`src/rtl/reader_cmdgen.sv`:
```
// Reader-side Gen2 command serializer: builds QueryRep/Ack/Query/QueryAdj/Nack/ReqRN
// frames, appends CRC5/CRC16 and shifts bits MSB-first per bit_en. Option: CMDGEN_CRC_INJECT_EN.
module reader_cmdgen #(
    parameter int          MAX_BITS     = 40,
    parameter logic [4:0]  CRC5_PRESET  = 5'b01001,
    parameter logic [15:0] CRC16_PRESET = 16'hFFFF
) (
    input  logic        clk,
    input  logic        reset,
    input  logic        bit_en,
    input  logic        start,
    input  logic [2:0]  cmd_sel,
    input  logic        dr,
    input  logic        trext,
    input  logic [1:0]  m,
    input  logic [1:0]  sel,
    input  logic [1:0]  session,
    input  logic        target,
    input  logic [3:0]  q,
    input  logic [2:0]  updn,
    input  logic [15:0] rn16,
`ifdef CMDGEN_CRC_INJECT_EN
    input  logic        crc_corrupt,
`endif
    output logic        bitout,
    output logic        bitout_valid,
    output logic        busy,
    output logic        done,
    output logic        error
);

    typedef enum logic [1:0] {IDLE, SEND, CRC, FINISH} state_t;
    typedef enum logic [1:0] {CRC_NONE, CRC_5, CRC_16} crc_kind_t;

    state_t              state, state_nx;
    logic [MAX_BITS-1:0] shreg;
    logic [15:0]         crc;
    logic [5:0]          bit_cnt, cnt_nx;
    logic [5:0]          plen_q, flen_q;
    crc_kind_t           kind_q;
    logic                corrupt_q;

    // Load-time decode of the requested command
    logic [23:0]         ld_pay;
    logic [5:0]          ld_plen, ld_flen;
    crc_kind_t           ld_kind;
    logic                ld_legal;
    logic [MAX_BITS-1:0] ld_frame;

    always_comb begin
        ld_pay   = '0;
        ld_plen  = '0;
        ld_flen  = '0;
        ld_kind  = CRC_NONE;
        ld_legal = 1'b1;
        case (cmd_sel)
            3'd0: begin
                ld_pay  = 24'({2'b00, session});
                ld_plen = 6'd4;
                ld_flen = 6'd4;
            end
            3'd1: begin
                ld_pay  = 24'({2'b01, rn16});
                ld_plen = 6'd18;
                ld_flen = 6'd18;
            end
            3'd2: begin
                ld_pay  = 24'({4'b1000, dr, m, trext, sel, session, target, q});
                ld_plen = 6'd17;
                ld_flen = 6'd22;
                ld_kind = CRC_5;
            end
            3'd3: begin
                ld_pay  = 24'({4'b1001, session, updn});
                ld_plen = 6'd9;
                ld_flen = 6'd9;
            end
            3'd5: begin
                ld_pay  = 24'(8'b1100_0000);
                ld_plen = 6'd8;
                ld_flen = 6'd8;
            end
            3'd6: begin
                ld_pay  = {8'b1100_0001, rn16};
                ld_plen = 6'd24;
                ld_flen = 6'd40;
                ld_kind = CRC_16;
            end
            default: ld_legal = 1'b0;
        endcase
        // Left-align the payload so the first bit sits at the MSB
        ld_frame = MAX_BITS'(ld_pay) << (6'(MAX_BITS) - ld_plen);
    end

    // Serial CRC step driven by the outgoing payload bit
    logic        pay_bit, fb5, fb16, crc_bit, last_bit;
    logic [4:0]  crc5_nx;
    logic [15:0] crc16_nx, crc_step;

    always_comb begin
        pay_bit  = shreg[MAX_BITS-1];
        fb5      = pay_bit ^ crc[4];
        fb16     = pay_bit ^ crc[15];
        crc5_nx  = {crc[3:0], 1'b0} ^ (fb5 ? 5'b01001 : 5'b00000);
        crc16_nx = {crc[14:0], 1'b0} ^ (fb16 ? 16'h1021 : 16'h0000);
        crc_step = (kind_q == CRC_16) ? crc16_nx : {11'b0, crc5_nx};
        cnt_nx   = bit_cnt + 6'd1;
        last_bit = (cnt_nx == flen_q);
        // CRC16 goes out ones-complemented; CRC5 goes out as-is
        crc_bit  = (kind_q == CRC_16) ? ~crc[15] : crc[4];
        if (last_bit && corrupt_q)
            crc_bit = ~crc_bit;
    end

    always_comb begin
        state_nx = state;
        case (state)
            IDLE:    if (start && ld_legal) state_nx = SEND;
            SEND:    if (bit_en && cnt_nx == plen_q)
                         state_nx = (kind_q == CRC_NONE) ? FINISH : CRC;
            CRC:     if (bit_en && last_bit) state_nx = FINISH;
            FINISH:  if (bit_en) state_nx = IDLE;
            default: state_nx = IDLE;
        endcase
    end

    always_ff @(posedge clk or negedge reset) begin
        if (!reset) state <= IDLE;
        else        state <= state_nx;
    end

    always_ff @(posedge clk or negedge reset) begin
        if (!reset) begin
            shreg        <= '0;
            crc          <= '0;
            bit_cnt      <= '0;
            plen_q       <= '0;
            flen_q       <= '0;
            kind_q       <= CRC_NONE;
            bitout       <= 1'b0;
            bitout_valid <= 1'b0;
            busy         <= 1'b0;
            done         <= 1'b0;
            error        <= 1'b0;
        end else begin
            done  <= 1'b0;
            error <= 1'b0;
            case (state)
                IDLE: begin
                    // bit_en is deliberately ignored here, including on the accept clock
                    if (start && ld_legal) begin
                        shreg   <= ld_frame;
                        plen_q  <= ld_plen;
                        flen_q  <= ld_flen;
                        kind_q  <= ld_kind;
                        crc     <= (ld_kind == CRC_16) ? CRC16_PRESET : {11'b0, CRC5_PRESET};
                        bit_cnt <= '0;
                        busy    <= 1'b1;
                    end else if (start) begin
                        error <= 1'b1;
                    end
                end
                SEND: if (bit_en) begin
                    bitout       <= pay_bit;
                    bitout_valid <= 1'b1;
                    shreg        <= shreg << 1;
                    crc          <= crc_step;
                    bit_cnt      <= cnt_nx;
                end
                CRC: if (bit_en) begin
                    bitout       <= crc_bit;
                    bitout_valid <= 1'b1;
                    crc          <= crc << 1;
                    bit_cnt      <= cnt_nx;
                end
                FINISH: if (bit_en) begin
                    bitout       <= 1'b0;
                    bitout_valid <= 1'b0;
                    busy         <= 1'b0;
                    done         <= 1'b1;
                end
                default: ;
            endcase
        end
    end

`ifdef CMDGEN_CRC_INJECT_EN
    always_ff @(posedge clk or negedge reset) begin
        if (!reset)                                corrupt_q <= 1'b0;
        else if (state == IDLE && start && ld_legal) corrupt_q <= crc_corrupt;
    end
`else
    assign corrupt_q = 1'b0;
`endif

endmodule

```
`config.mk`:
```
export PLATFORM = ihp-sg13g2
export DESIGN_NAME = reader_cmdgen
export DESIGN_NICKNAME = d
export VERILOG_FILES = /design/src/rtl/reader_cmdgen.sv
export SDC_FILE = /design/constraint.sdc
export NUM_CORES = 1
export LEC_CHECK = 0
export ABC_CLOCK_PERIOD_IN_PS = 1800
export BUFFER_PORTS_ARGS = -buffer_cell sg13g2_buf_4
export CORE_ASPECT_RATIO = 0.6
export CORE_MARGIN = 30
export CORE_UTILIZATION = 55
export CTS_CLUSTER_DIAMETER = 150
export DETAILED_ROUTE_END_ITERATION = 6
export PLACE_DENSITY = 0.78
export SYNTH_ARGS = -nofsm -noshare
export SYNTH_HDL_FRONTEND = slang
export SYNTH_SLANG_ARGS = --single-unit
export TNS_END_PERCENT = 10
```
`constraint.sdc`:
```
create_clock -name clk -period 1.8 [get_ports clk]
set_input_delay 0.27 -clock clk [delete_from_list [all_inputs] [get_ports clk]]
set_output_delay 0.27 -clock clk [all_outputs]
set_load 0.01 [all_outputs]
```
=== After elaboration in Yosys (flattened, before gate mapping) ===
Cells that the tools add are included.

* $add $sub $neg: 2
* Equality and inequality tests: 19
* Shift-type cells: 1
* Multiplexer cells: 39
* Bitwise gates (word level): 5
* Reductions and logical operators: 22

{| class="wikitable"
|+ Operators with widths
! operator !! number
|-
| 24-bit one-hot mux with 6 select lines || 1
|-
| 16-bit 2-to-1 mux || 5
|-
| 40-bit 2-to-1 mux || 2
|-
| 40-bit one-hot mux with 2 select lines || 1
|-
| 16-bit one-hot mux with 3 select lines || 1
|-
| 24-bit by 6-bit << shifter with 40-bit output || 1
|-
| 6-bit one-hot mux with 6 select lines || 1
|-
| 5-bit one-hot mux with 6 select lines || 1
|-
| 16-bit by 13-bit bitwise XOR with 16-bit output || 1
|-
| 1-bit 2-to-1 mux || 13
|-
| 13-bit 2-to-1 mux || 1
|-
| 6-bit == test || 2
|-
| 6-bit 2-to-1 mux || 2
|-
| 2-bit != test (second input constant) || 6
|-
| 6-bit one-hot mux with 2 select lines || 1
|-
| 3-bit AND reduction || 4
|-
| 4-bit AND reduction || 3
|-
| 2-bit == test (second input constant) || 4
|-
| 2-bit 2-to-1 mux || 4
|-
| 2-bit one-hot mux with 4 select lines || 1
|-
| 2-bit nonzero test || 4
|-
| 6-bit by 1-bit adder with 6-bit output (second input constant) || 1
|-
| 3-bit by 2-bit == test with 1-bit output (second input constant) || 2
|-
| 3-bit == test (second input constant) || 2
|-
| 18 further kinds || 24
|}

* Register bits after elaboration: 83
* Input bits: 39
* Output and inout bits: 5
* Logic and storage cells: 100

=== Logic depth before layout (Yosys ltp) ===
Gate-level depths: netlist (run 1).

* Depth in word-level cells: 6
* Mapped depth: 12

=== Worst setup path after synthesis (run 1) ===
OpenSTA, ideal clock, no wires.

* Path type: in2reg
* From: input cmd_sel[1]
* To: register shreg[39]
* Library setup time: 127 ps
* Data arrival time: 1,102 ps
* Setup slack: 571 ps
* Stages on the path: 12
* Path buffers: 5
* Cell sequence: buf_8 > nor2b_2 > buf_4 > nor2_2 > nand2_1 > nand2b_2 > buf_8 > and2_1 > buf_4 > buf_8 > nand2_1 > o21ai_1

* Cells in the longest elaborated chain, start to end: 6
* Elaborated cells between the ends (all ways): 17
* Those cells by class: add/sub (1); eq/ne (6); shift (1); mux (5); reduce/logical (4)

{| class="wikitable"
|+ Ends and longest elaborated chain
! element !! RTL line !! text
|-
| start: declaration || 12 || <nowiki>input logic [2:0] cmd_sel,</nowiki>
|-
| 3-bit == test, or another cell as far along || 56 || <nowiki>case (cmd_sel)</nowiki>
|-
| 5-bit one-hot mux with 6 select lines / 6-bit OR reduction (equally long branches) || -- ||
|-
| 6-bit subtractor / 1-bit 2-to-1 mux (equally long branches) || 92, 56 ||
|-
| 24-bit by 6-bit << shifter with 40-bit output / 1-bit logical AND (equally long branches) || 92, 151 ||
|-
| 40-bit 2-to-1 mux / 2-bit != test (equally long branches) || -- ||
|-
| 40-bit one-hot mux with 2 select lines / 3-bit AND reduction (equally long branches) || -- ||
|-
| end signal: assignment || 152 || <nowiki>shreg <= ld_frame;</nowiki>
|-
| end signal: assignment || 166 || <nowiki>shreg <= shreg << 1;</nowiki>
|-
| end: declaration || 36 || <nowiki>logic [MAX_BITS-1:0] shreg;</nowiki>
|}

Several ways; a longest one is shown, not always the timed one. The select of a mux whose other input is x is not followed.
A chain may end at the register's enable or synchronous reset.

=== Worst setup path in the final report (run 1) ===
* From: register state[1]
* To: register crc[6]

* Cells in the longest elaborated chain, start to end: 3
* Elaborated cells between the ends (all ways): 9
* Those cells by class: eq/ne (5); mux (1); reduce/logical (3)

{| class="wikitable"
|+ Ends and longest elaborated chain
! element !! RTL line !! text
|-
| start: declaration || 35 || <nowiki>state_t state, state_nx;</nowiki>
|-
| start signal: assignment || 129 || <nowiki>else state <= state_nx;</nowiki>
|-
| 2-bit by 1-bit == test with 1-bit output, or another cell as far along || 148 || <nowiki>case (state)</nowiki>
|-
| 2-bit != test (no line) / 3-bit nonzero test (equally long branches) || -- ||
|-
| 4-bit AND reduction (no line) || -- ||
|-
| end signal: assignment || 156 || <nowiki>crc <= (ld_kind == CRC_16) ? CRC16_PRESET : {11'b0, CRC5_PRESET};</nowiki>
|-
| end signal: assignment || 167 || <nowiki>crc <= crc_step;</nowiki>
|-
| end signal: assignment || 173 || <nowiki>crc <= crc << 1;</nowiki>
|-
| end: declaration || 37 || <nowiki>logic [15:0] crc;</nowiki>
|}

Several ways; a longest one is shown, not always the timed one.

==> out/qor.txt, run 1 <==
Total GRT Usage: 6.39%
First-pass GRT wire length: 22.0 mm
Max-slew headroom: 86.9%
Sw Ratio: 27.8%
Gr ovfl total: 0
Fillers: 612
Setup crit start kind: flip-flop
PnR worst setup slack: 0.272 ns
Switching power: 1.82 mW
Routed wire length per instance: 27.4 um
Multi-input logic area: 3160 um^2
Register area share after synthesis: 44.0%
Worst hold path class: input pin to flip-flop
Clk network pwr share: 27.6%
Buf/Inv on CP: 3
# hold bufs at CTS: 0
Core area: 12600 um^2
Worst-Skew Late Latency: 0.29 ns
TritonCTS Buffers: 17
Die H: 147 um
F_max: 0.654 GHz
Final setup fails: 0
Syn Nets: 490
Antenna cells: 0
Synth cell types: 35
WHS Path Cells: 3
Worst Path Required: 1.95 ns
Worst setup path class: flip-flop to flip-flop
Worst hold endpoint: shreg[16]$_DFFE_PN0P_
Outcome: complete, but fails checks
Tap Cells: 0
Max-fanout violation count: 1
Final Max Tran Viols: 0
Setup TNS: 0 ns
Antenna viol nets, final: 0
Register-to-register setup slack: 0.27 ns
Sink Count: 63
Failing checks: fanout limit
VDD IR max: 20.9 mV
Synth Warn #: 1
Clock Tree Buf Depth: 2
RSZ-0062 raised after global routing: no
Vias in the first global route: 3495
Final-stage net count: 563
Reg2reg start: state[1]$_DFFE_PN0P_
Comb power frac: 26.8%
RR Endpoint: crc[6]$_DFFE_PN0P_
Crit-path most repeated cell: nand2_2
Int Pwr: 4.74 mW
Worst Setup End Kind: flip-flop
Post-Syn Instances: 451
Reg2reg path depth: 8
Die area: 30300 um^2
Total of max-cap violations: 0
Vias per std cell: 6.53
Area delta synth->final: 15.7%
Number of port buffers: 43
Iteration-0 DRC Markers: 231
Post-route minimum period: 1.53 ns
P_leak: 346 nW
Final WL: 14.3 mm
Clock Skew: 0.0109 ns
WP data arrival: 1.68 ns
Initial antenna violation count: 0
Largest net degree at the start of global routing: 17
RD Place Congestion: 0.489
Layout cell share with drive strength beyond 1: 14.0%
Mapped Area: 7010 um^2
Dpl hpwl: 11.5 mm
Clk slew on worst S/H paths: 0.03 ns
Worst hold margin: 0.153 ns
Worst slew pin tran: 0.328 ns
Yosys reg bits: 63
Vias: 3413
Crit path max-delay family: simple AND/OR/NAND/NOR gates
Number of setup buffers added after CTS: 0
Ports: 44
Initial Utilization: 55.4%
Crit Path Max Fanout: 8
CP cell instances: buf_1 -> nand2_2 -> nand2_2 -> nand2_2 -> and2_1 -> buf_2 -> buf_1 -> o21ai_1
Pre-Repair DR Iteration Count: 4
Reg area: 3090 um^2
CTS tree: built
Final Non-Filler Cells: 523
Drc violations: 0
Die Wd: 206 um
Row cnt: 23
Syn avg cell area: 15.5 um^2
CP max stage cell: dfrbpq_1
Total power: 6.56 mW
# H-tree levels: 4
CTS root buf: buf_8
Hold_sp: rn16[0]
DP Worst Slack: 0.270 ns
Cts repair resizes: 0
Worst path max stage delay: 0.24 ns
Sequential cell fraction of total power: 45.5%
Final Cycle Share: 84.9%
Cell Pwr Density: 809 nW/um^2
Placed insts: 505
Final Hold Fails: 0
## metrics by stage
stage | utilization (%) | area [um^2]
finish | 64.1 | 8110
global route | 64.1 | 8110
CTS | 64.1 | 8110
detailed placement | 58.2 | 7350
global placement | 58.2 | 7350
floorplan | - | 7010
## registers in the layout (all words and copies together) (netlist names)
register,cells
bitout_valid,1
state,2
kind_q,1
bitout,1
busy,1
error,1
flen_q,5
shreg,24
plen_q,4
crc,16
done,1
bit_cnt,6
## layout by cell type (no fill, tap or decap), types with 11 or more instances in the layout
master	instances
inv_1	17
mux2_1	11
nor2_1	34
buf_4	43
a21oi_1	50
buf_1	51
buf_16	16
and2_1	14
nand2_1	54
a22oi_1	31
dfrbpq_1	63
o21ai_1	65
## routing by layer
metal | part of all wire, % | up-vias | GRT usage, % | wire length, um
Metal5 | 0.88 | - | 0 | 126
Metal1 | - | 1760 | - | -
Metal3 | 50 | 91 | 12.0 | 7150
Metal4 | 2.1 | 4 | 0 | 305
Metal2 | 47 | 1558 | 13.7 | 6730
## cells in the mapped netlist (all sizes together)
library cell  count  share of area (%)
a21o              6                1.1
a21oi            51                6.7
a221oi            2               0.41
a22oi            31                4.8
and2             14                1.8
and3              1               0.18
and4              2               0.41
buf              42                9.6
dfrbpq           63                 44
inv              17                1.4
mux2             11                2.8
nand2            58                6.2
nand2b            7               0.98
nand3             7               0.91
nand3b            3               0.54
nand4             2               0.31
nor2             36                3.8
nor2b             6               0.83
nor3              6               0.78
nor4              7                1.2
o21ai            65                8.4
or2               2               0.26
xnor2             6                1.2
xor2              6                1.2
## how the worst max path moves through the flow
stage,cells past startpoint,end,from,slack [ns]
2_1_floorplan,12,shreg[39]$_DFFE_PN0P_,cmd_sel[1],0.57
3_3_place_gp,9,shreg[22]$_DFFE_PN0P_,cmd_sel[0],0.36
3_5_place_dp,9,crc[6]$_DFFE_PN0P_,cmd_sel[0],0.27
4_1_cts,7,crc[6]$_DFFE_PN0P_,state[0]$_DFFE_PN0P_,0.28
5_1_grt,8,crc[6]$_DFFE_PN0P_,state[1]$_DFFE_PN0P_,0.19
6_report,8,crc[6]$_DFFE_PN0P_,state[1]$_DFFE_PN0P_,0.27
## tightest hold or removal path: stages
cell and delay (ns):
buf_4 0.06, a22oi_1 0.06, inv_1 0.03
## area by class of cell
| cell class | instances | share of cell area [%] |
|---|---|---|
| clock inverter | 1 | 0.0671 |
| clock buffer | 17 | 9.24 |
| timing repair buffer | 96 | 12.5 |
| multi-input combinational | 329 | 38.9 |
| sequential | 63 | 38.1 |
| inverter | 17 | 1.21 |
## logic make-up (layout without fill, tap and decap cells)
group / Yosys count / count (layout) / synth area share, %
and+or+nand+nor: 151 / 151 / 18.3
DFF: 63 / 63 / 44.0
AOI/OAI and AO/OA: 155 / 155 / 21.4
muxes: 11 / 11 / 2.85
xor gates and xnor gates: 12 / 12 / 2.48
buffers and inverters: 59 / 131 / 10.9
## power groups by stage
stage          Clock (mW)  Combinational (mW)  Sequential (mW)
5_1_grt              1.89                1.95             3.03
6_report             1.81                1.76             2.99
2_1_floorplan           0                1.59             2.88
3_3_place_gp            0                1.67             2.99
3_5_place_dp            0                1.72             3.00
4_1_cts              1.83                1.74             2.99
Note: power is estimated with default switching activity, not from simulation.
==> run 2: changes to the inputs <==
Settings changed: ABC_AREA set to 1, ABC_CLOCK_PERIOD_IN_PS 1800 to 1600, PLACE_DENSITY 0.78 to 0.79.
Clock period 1.8 ns to 1.6 ns, I/O delays scaled along.
==> run 2 against run 1 <==
Against the previous run:
- the run still ends with fanout limit unresolved
- clock skew fell by 0.0033 ns
- highest routed layer unchanged
- critical path type unchanged
- die area is 6.2% lower
- setup slack got worse by 0.14 ns
- register-to-register slack got worse by 0.14 ns
- wire length shrank 4.1%
- non-clock buffer count decreased by 11
- total power shrank 2.4%
==> out/qor.txt, run 2 <==
Outcome: complete, but fails checks
Failing checks: fanout limit
Initial Utilization: 57.9%
Register area share after synthesis: 48.6%
Iteration-0 DRC Markers: 172
Area delta synth->final: 19.0%
Commonest cells post-synth: 75 x nand2_1, 63 x dfrbpq_1, 50 x o21ai_1
Die Wd: 199 um
Final WL: 13.7 mm
Antenna cells: 0
Most Crowded Layer GR: Metal2
WP data arrival: 1.65 ns
Largest net degree at the start of global routing: 17
Total GRT Usage: 6.65%
RSZ-0062 raised after global routing: no
Most common cell in the netlist: nand2_1
Reg with most FFs: shreg
VDD IR max: 9.87 mV
Worst Path Required: 1.79 ns
# H-tree levels: 4
Tap Cells: 0
Worst Setup End Kind: flip-flop
Max-slew headroom: 88.2%
Post-route minimum period: 1.46 ns
Number of port buffers: 43
Biggest regs: shreg x24, crc x16, bit_cnt x6
Setup crit start kind: flip-flop
Row cnt: 21
Worst-Skew Late Latency: 0.33 ns
Cell Pwr Density: 847 nW/um^2
Reg2reg path depth: 8
Initial antenna violation count: 0
Layout cell share with drive strength beyond 1: 14.4%
TritonCTS Buffers: 17
Fillers: 507
Final Hold Fails: 0
CP startpoint: state[1]$_DFFE_PN0P_
# hold bufs at CTS: 0
Total of max-cap violations: 0
Number of setup buffers added after CTS: 0
Metal3 Use GR: 11.9%
Metal4 usage: 0.0159%
RD Place Congestion: 0.519
Mapped Area: 6350 um^2
Synth cell types: 28
Vias: 3226
Sink Count: 63
Ports: 44
Drc violations: 0
Synth Warn #: 1
F_max: 0.683 GHz
Routed wire length per instance: 26.4 um
Syn Nets: 474
Max reg flops: 24
Most frequent cells in the layout: 75 x nand2_1, 63 x dfrbpq_1, 50 x o21ai_1
Crit Path Max Fanout: 7
Worst hold path class: input pin to flip-flop
Top cells by area, synth: dfrbpq_1 49%, nand2_1 8.6%, o21ai_1 7.1%
Pre-Repair DR Iteration Count: 4
Commonest non-fill, non-tap cell in the layout: nand2_1
Die area: 28500 um^2
Clock Tree Buf Depth: 2
Post-Syn Instances: 435
Vias per std cell: 6.19
Setup TNS: 0 ns
Area share of the largest cell type after synthesis: 48.6%
Final setup fails: 0
Worst slew pin tran: 0.295 ns
Antenna viol nets, final: 0
Dpl hpwl: 11.1 mm
Max-fanout violation count: 1
CTS root buf: buf_4
Register-to-register setup slack: 0.14 ns
RR Endpoint: crc[14]$_DFFE_PN0P_
Dominant synthesized flop cell: dfrbpq_1
Worst hold margin: 0.105 ns
Worst setup path class: flip-flop to flip-flop
Yosys reg bits: 63
CTS tree: built
Syn avg cell area: 14.6 um^2
Die H: 143 um
Setup crit end: crc[14]$_DFFE_PN0P_
Clk slew on worst S/H paths: 0.03 ns
Final Cycle Share: 91.5%
Gr ovfl total: 0
GRT Metal2 Usage: 14.9%
Area leader, netlist: dfrbpq_1
Vias in the first global route: 3369
Final-stage net count: 561
Final Max Tran Viols: 0
Cts repair resizes: 0
Reg2reg start: state[1]$_DFFE_PN0P_
First-pass GRT wire length: 21.2 mm
Clock Skew: 0.00755 ns
Core area: 11000 um^2
P_leak: 267 nW
## run 2: cell count changes in the layout (fill, tap and decap cells not counted), moves of 6 or more
cell     change
a21oi_1      -8
nand2_1     +21
inv_1       +32
o21ai_1     -15
nor2_1       -6
buf_8       +17
nor4_1       -6
nand3_1     +16
buf_16      -16
a22oi_1     -10
buf_1       -13
and2_1      -12
## run 2: layer usage
metal | vias up | wire length, um
Metal1 | 1690 | -
Metal2 | 1450 | 6660
Metal3 | 82 | 6610
Metal4 | 4 | 383
Metal5 | - | 73
## run 2: layout make-up
class	instances	area [um^2]	area share [%]
Sequential cell	63	3090	40.8
Multi-Input combinational cell	305	2830	37.4
Timing Repair Buffer	85	971	12.8
Clock buffer	17	392	5.18
Inverter	50	279	3.69
Clock inverter	1	5.44	0.0720
## run 2: per-stage QoR
step	cells	power [mW]	setup WS, ns	utilization (%)	cell area (um^2)
global placement	503	5.15	0.174	65.3	7170
detailed placement	503	5.20	0.0899	65.3	7170
finish	521	6.41	0.136	68.9	7560
CTS	521	6.41	0.150	68.9	7560
global route	521	6.72	0.000143	68.9	7560
floorplan	435	4.58	0.419	-	6350
## run 2: power by group
part	total, mW	switching [mW]	internal (mW)
Combinational	1.85	1.10	0.757
Sequential	3.37	0.268	3.10
Clock	1.18	0.431	0.753
## run 2: how the worst min path moves through the flow
stage                        startpoint               endpoint  depth (start not counted)
CTS                             rn16[0]  shreg[16]$_DFFE_PN0P_                          3
global placement     crc[7]$_DFFE_PN0P_     crc[7]$_DFFE_PN0P_                          2
global route                    rn16[0]  shreg[16]$_DFFE_PN0P_                          3
finish                          rn16[0]  shreg[16]$_DFFE_PN0P_                          3
detailed placement   crc[7]$_DFFE_PN0P_     crc[7]$_DFFE_PN0P_                          2
floorplan           crc[11]$_DFFE_PN0P_    crc[11]$_DFFE_PN0P_                          2
## run 2: kinds of logic after synthesis
| logic type | after synthesis | synth area share [%] |
|---|---|---|
| AO/OA/AOI/OAI | 125 | 19.3 |
| XOR/XNOR | 11 | 2.51 |
| buffers and inverters | 67 | 6.88 |
| flip-flops | 63 | 48.6 |
| multiplexers | 8 | 2.28 |
| AND/OR/NAND/NOR | 161 | 20.4 |
## run 2: worst max-delay path, cell delays in order, from the launching register on
cell      delay [ns]
dfrbpq_1        0.20
inv_1           0.12
nor2_1          0.12
nor2_1          0.13
inv_1           0.14
nor2_1          0.27
buf_1           0.20
a21oi_1         0.06
o21ai_1         0.11
==> run 3: changes to the inputs <==
Settings changed: BUFFER_PORTS_ARGS -buffer_cell sg13g2_buf_4 to -buffer_cell sg13g2_buf_2.
==> run 3 against run 2 <==
Against the previous run:
- the flow still finishes with violations (fanout limit)
- flip-flop and latch count is the same
- sequential share of layout area increased by 1.3 points
- hold slack improved by 0.017 ns
- final cell count rose by 0.58%
==> out/qor.txt, run 3 (same netlist as run 2, synthesis figures left out) <==
Clock Skew: 0.00585 ns
Reg area: 3090 um^2
# hold bufs at CTS: 0
Row cnt: 21
Iteration-0 DRC Markers: 263
WP data arrival: 1.61 ns
Worst setup path class: flip-flop to flip-flop
Pre-Repair DR Iteration Count: 4
Die area: 28500 um^2
Reg2reg start: bit_cnt[0]$_DFFE_PN0P_
Die H: 143 um
VDD IR max: 18.5 mV
CTS root buf: buf_4
Post-route minimum period: 1.40 ns
Register-to-register setup slack: 0.20 ns
Vias: 3253
Multi-input logic area: 2830 um^2
Sink Count: 63
Antenna cells: 0
Crit path max-delay family: simple AND/OR/NAND/NOR gates
Total GRT Usage: 6.92%
Buf/Inv on CP: 0
P_leak: 270 nW
CP cell instances: nand2_1 -> nor2b_1 -> nand3_1 -> nand2_1 -> xor2_1 -> nand2_1 -> nand2_1 -> nand2b_1 -> nand2_1 -> nand2_1
Crit-path most repeated cell: nand2_1
Vias in the first global route: 3444
Ports: 44
Hold_sp: rn16[0]
First-pass GRT wire length: 22.2 mm
Final Hold Fails: 0
Worst Setup End Kind: flip-flop
Biggest regs: shreg x24, crc x16, bit_cnt x6
Cts repair resizes: 0
Final Max Tran Viols: 0
Final setup fails: 0
# H-tree levels: 4
F_max: 0.714 GHz
Worst-Skew Late Latency: 0.33 ns
Final Cycle Share: 87.5%
Reg2reg path depth: 10
Final-stage net count: 564
Commonest non-fill, non-tap cell in the layout: nand2_1
Max-slew headroom: 87.0%
Most frequent cells in the layout: 75 x nand2_1, 63 x dfrbpq_1, 51 x buf_2
RD Place Congestion: 0.533
Final WL: 14.1 mm
Tap Cells: 0
Drc violations: 0
RSZ-0062 raised after global routing: no
Worst path max stage delay: 0.25 ns
Fillers: 548
Routed wire length per instance: 26.9 um
Layout cell share with drive strength beyond 1: 15.1%
Setup crit start kind: flip-flop
Initial antenna violation count: 0
Worst hold path class: input pin to flip-flop
Gr ovfl total: 0
Max reg flops: 24
Worst Path Required: 1.81 ns
Final Non-Filler Cells: 524
CP max stage cell: dfrbpq_1
Clock Tree Buf Depth: 2
RR Endpoint: state[0]$_DFFE_PN0P_
Area delta synth->final: 15.3%
Max-fanout violation count: 1
Dpl hpwl: 11.4 mm
Clk slew on worst S/H paths: 0.03 ns
Number of port buffers: 43
Core area: 11000 um^2
TritonCTS Buffers: 17
Reg with most FFs: shreg
Antenna viol nets, final: 0
Worst slew pin tran: 0.326 ns
Placed insts: 506
Final Util: 66.7%
WHS Path Cells: 3
Setup TNS: 0 ns
Crit Path Max Fanout: 5
Outcome: complete, but fails checks
Die Wd: 199 um
Failing checks: fanout limit
Number of setup buffers added after CTS: 0
Initial Utilization: 57.9%
Cell Pwr Density: 869 nW/um^2
Largest net degree at the start of global routing: 17
Worst hold endpoint: shreg[16]$_DFFE_PN0P_
Vias per std cell: 6.21
Total of max-cap violations: 0
CTS tree: built
## run 3: cell types whose count changed in the layout (fill, tap and decap cells not counted)
cell / previous run / this run
buf_1: 38 / 37
buf_4: 45 / 1
buf_2: 1 / 51
buf_8: 18 / 16
## run 3: metrics by stage
step | total power [mW] | worst slack, ns | cell area, um^2 | hold WS (ns)
global placement | 5.06 | 0.116 | 6930 | 0.279
detailed placement | 5.14 | 0.103 | 6930 | 0.288
floorplan | 4.58 | 0.419 | 6350 | 0.268
global route | 6.69 | 0.0228 | 7320 | 0.105
finish | 6.37 | 0.200 | 7320 | 0.122
CTS | 6.36 | 0.210 | 7320 | 0.115
## run 3: metal layers
metal   wire, um  global-route usage [%]  vias up
Metal1         -                       -     1689
Metal2      6670                    15.8     1467
Metal3      6900                    12.3       92
Metal4       474                  0.0318        5
Metal5        33                       0        -
## run 3: how the worst max path moves through the flow
stage                                       from                    end  slack (ns)  cells after the start
final                     bit_cnt[0]$_DFFE_PN0P_   state[0]$_DFFE_PN0P_        0.20                     10
after global routing      bit_cnt[0]$_DFFE_PN0P_   state[0]$_DFFE_PN0P_        0.02                     10
after CTS                 bit_cnt[0]$_DFFE_PN0P_   state[1]$_DFFE_PN0P_        0.21                      9
after detailed placement              cmd_sel[1]  shreg[27]$_DFFE_PN0P_        0.10                     11
after global placement                cmd_sel[1]  plen_q[0]$_DFFE_PN0P_        0.12                      9
after floorplan                       cmd_sel[1]  shreg[37]$_DFFE_PN0P_        0.42                      9
## run 3: power breakdown
group | total, mW | internal, mW | switching (mW)
combinational | 1.79 | 0.699 | 1.09
clock | 1.20 | 0.754 | 0.450
sequential | 3.37 | 3.10 | 0.275
total | 6.37 | 4.55 | 1.82
## run 3: final cells by class
type                       instances  area share, %
clock inverter                     1         0.0743
clock buffer                      17           5.35
multi-input combinational        305           38.6
timing repair buffer              88           9.98
inverter                          50           3.81
sequential                        63           42.1
## run 3: worst min-delay path, stage by stage
cell,delay (ns)
buf_2,0.08
inv_1,0.04
o21ai_1,0.06
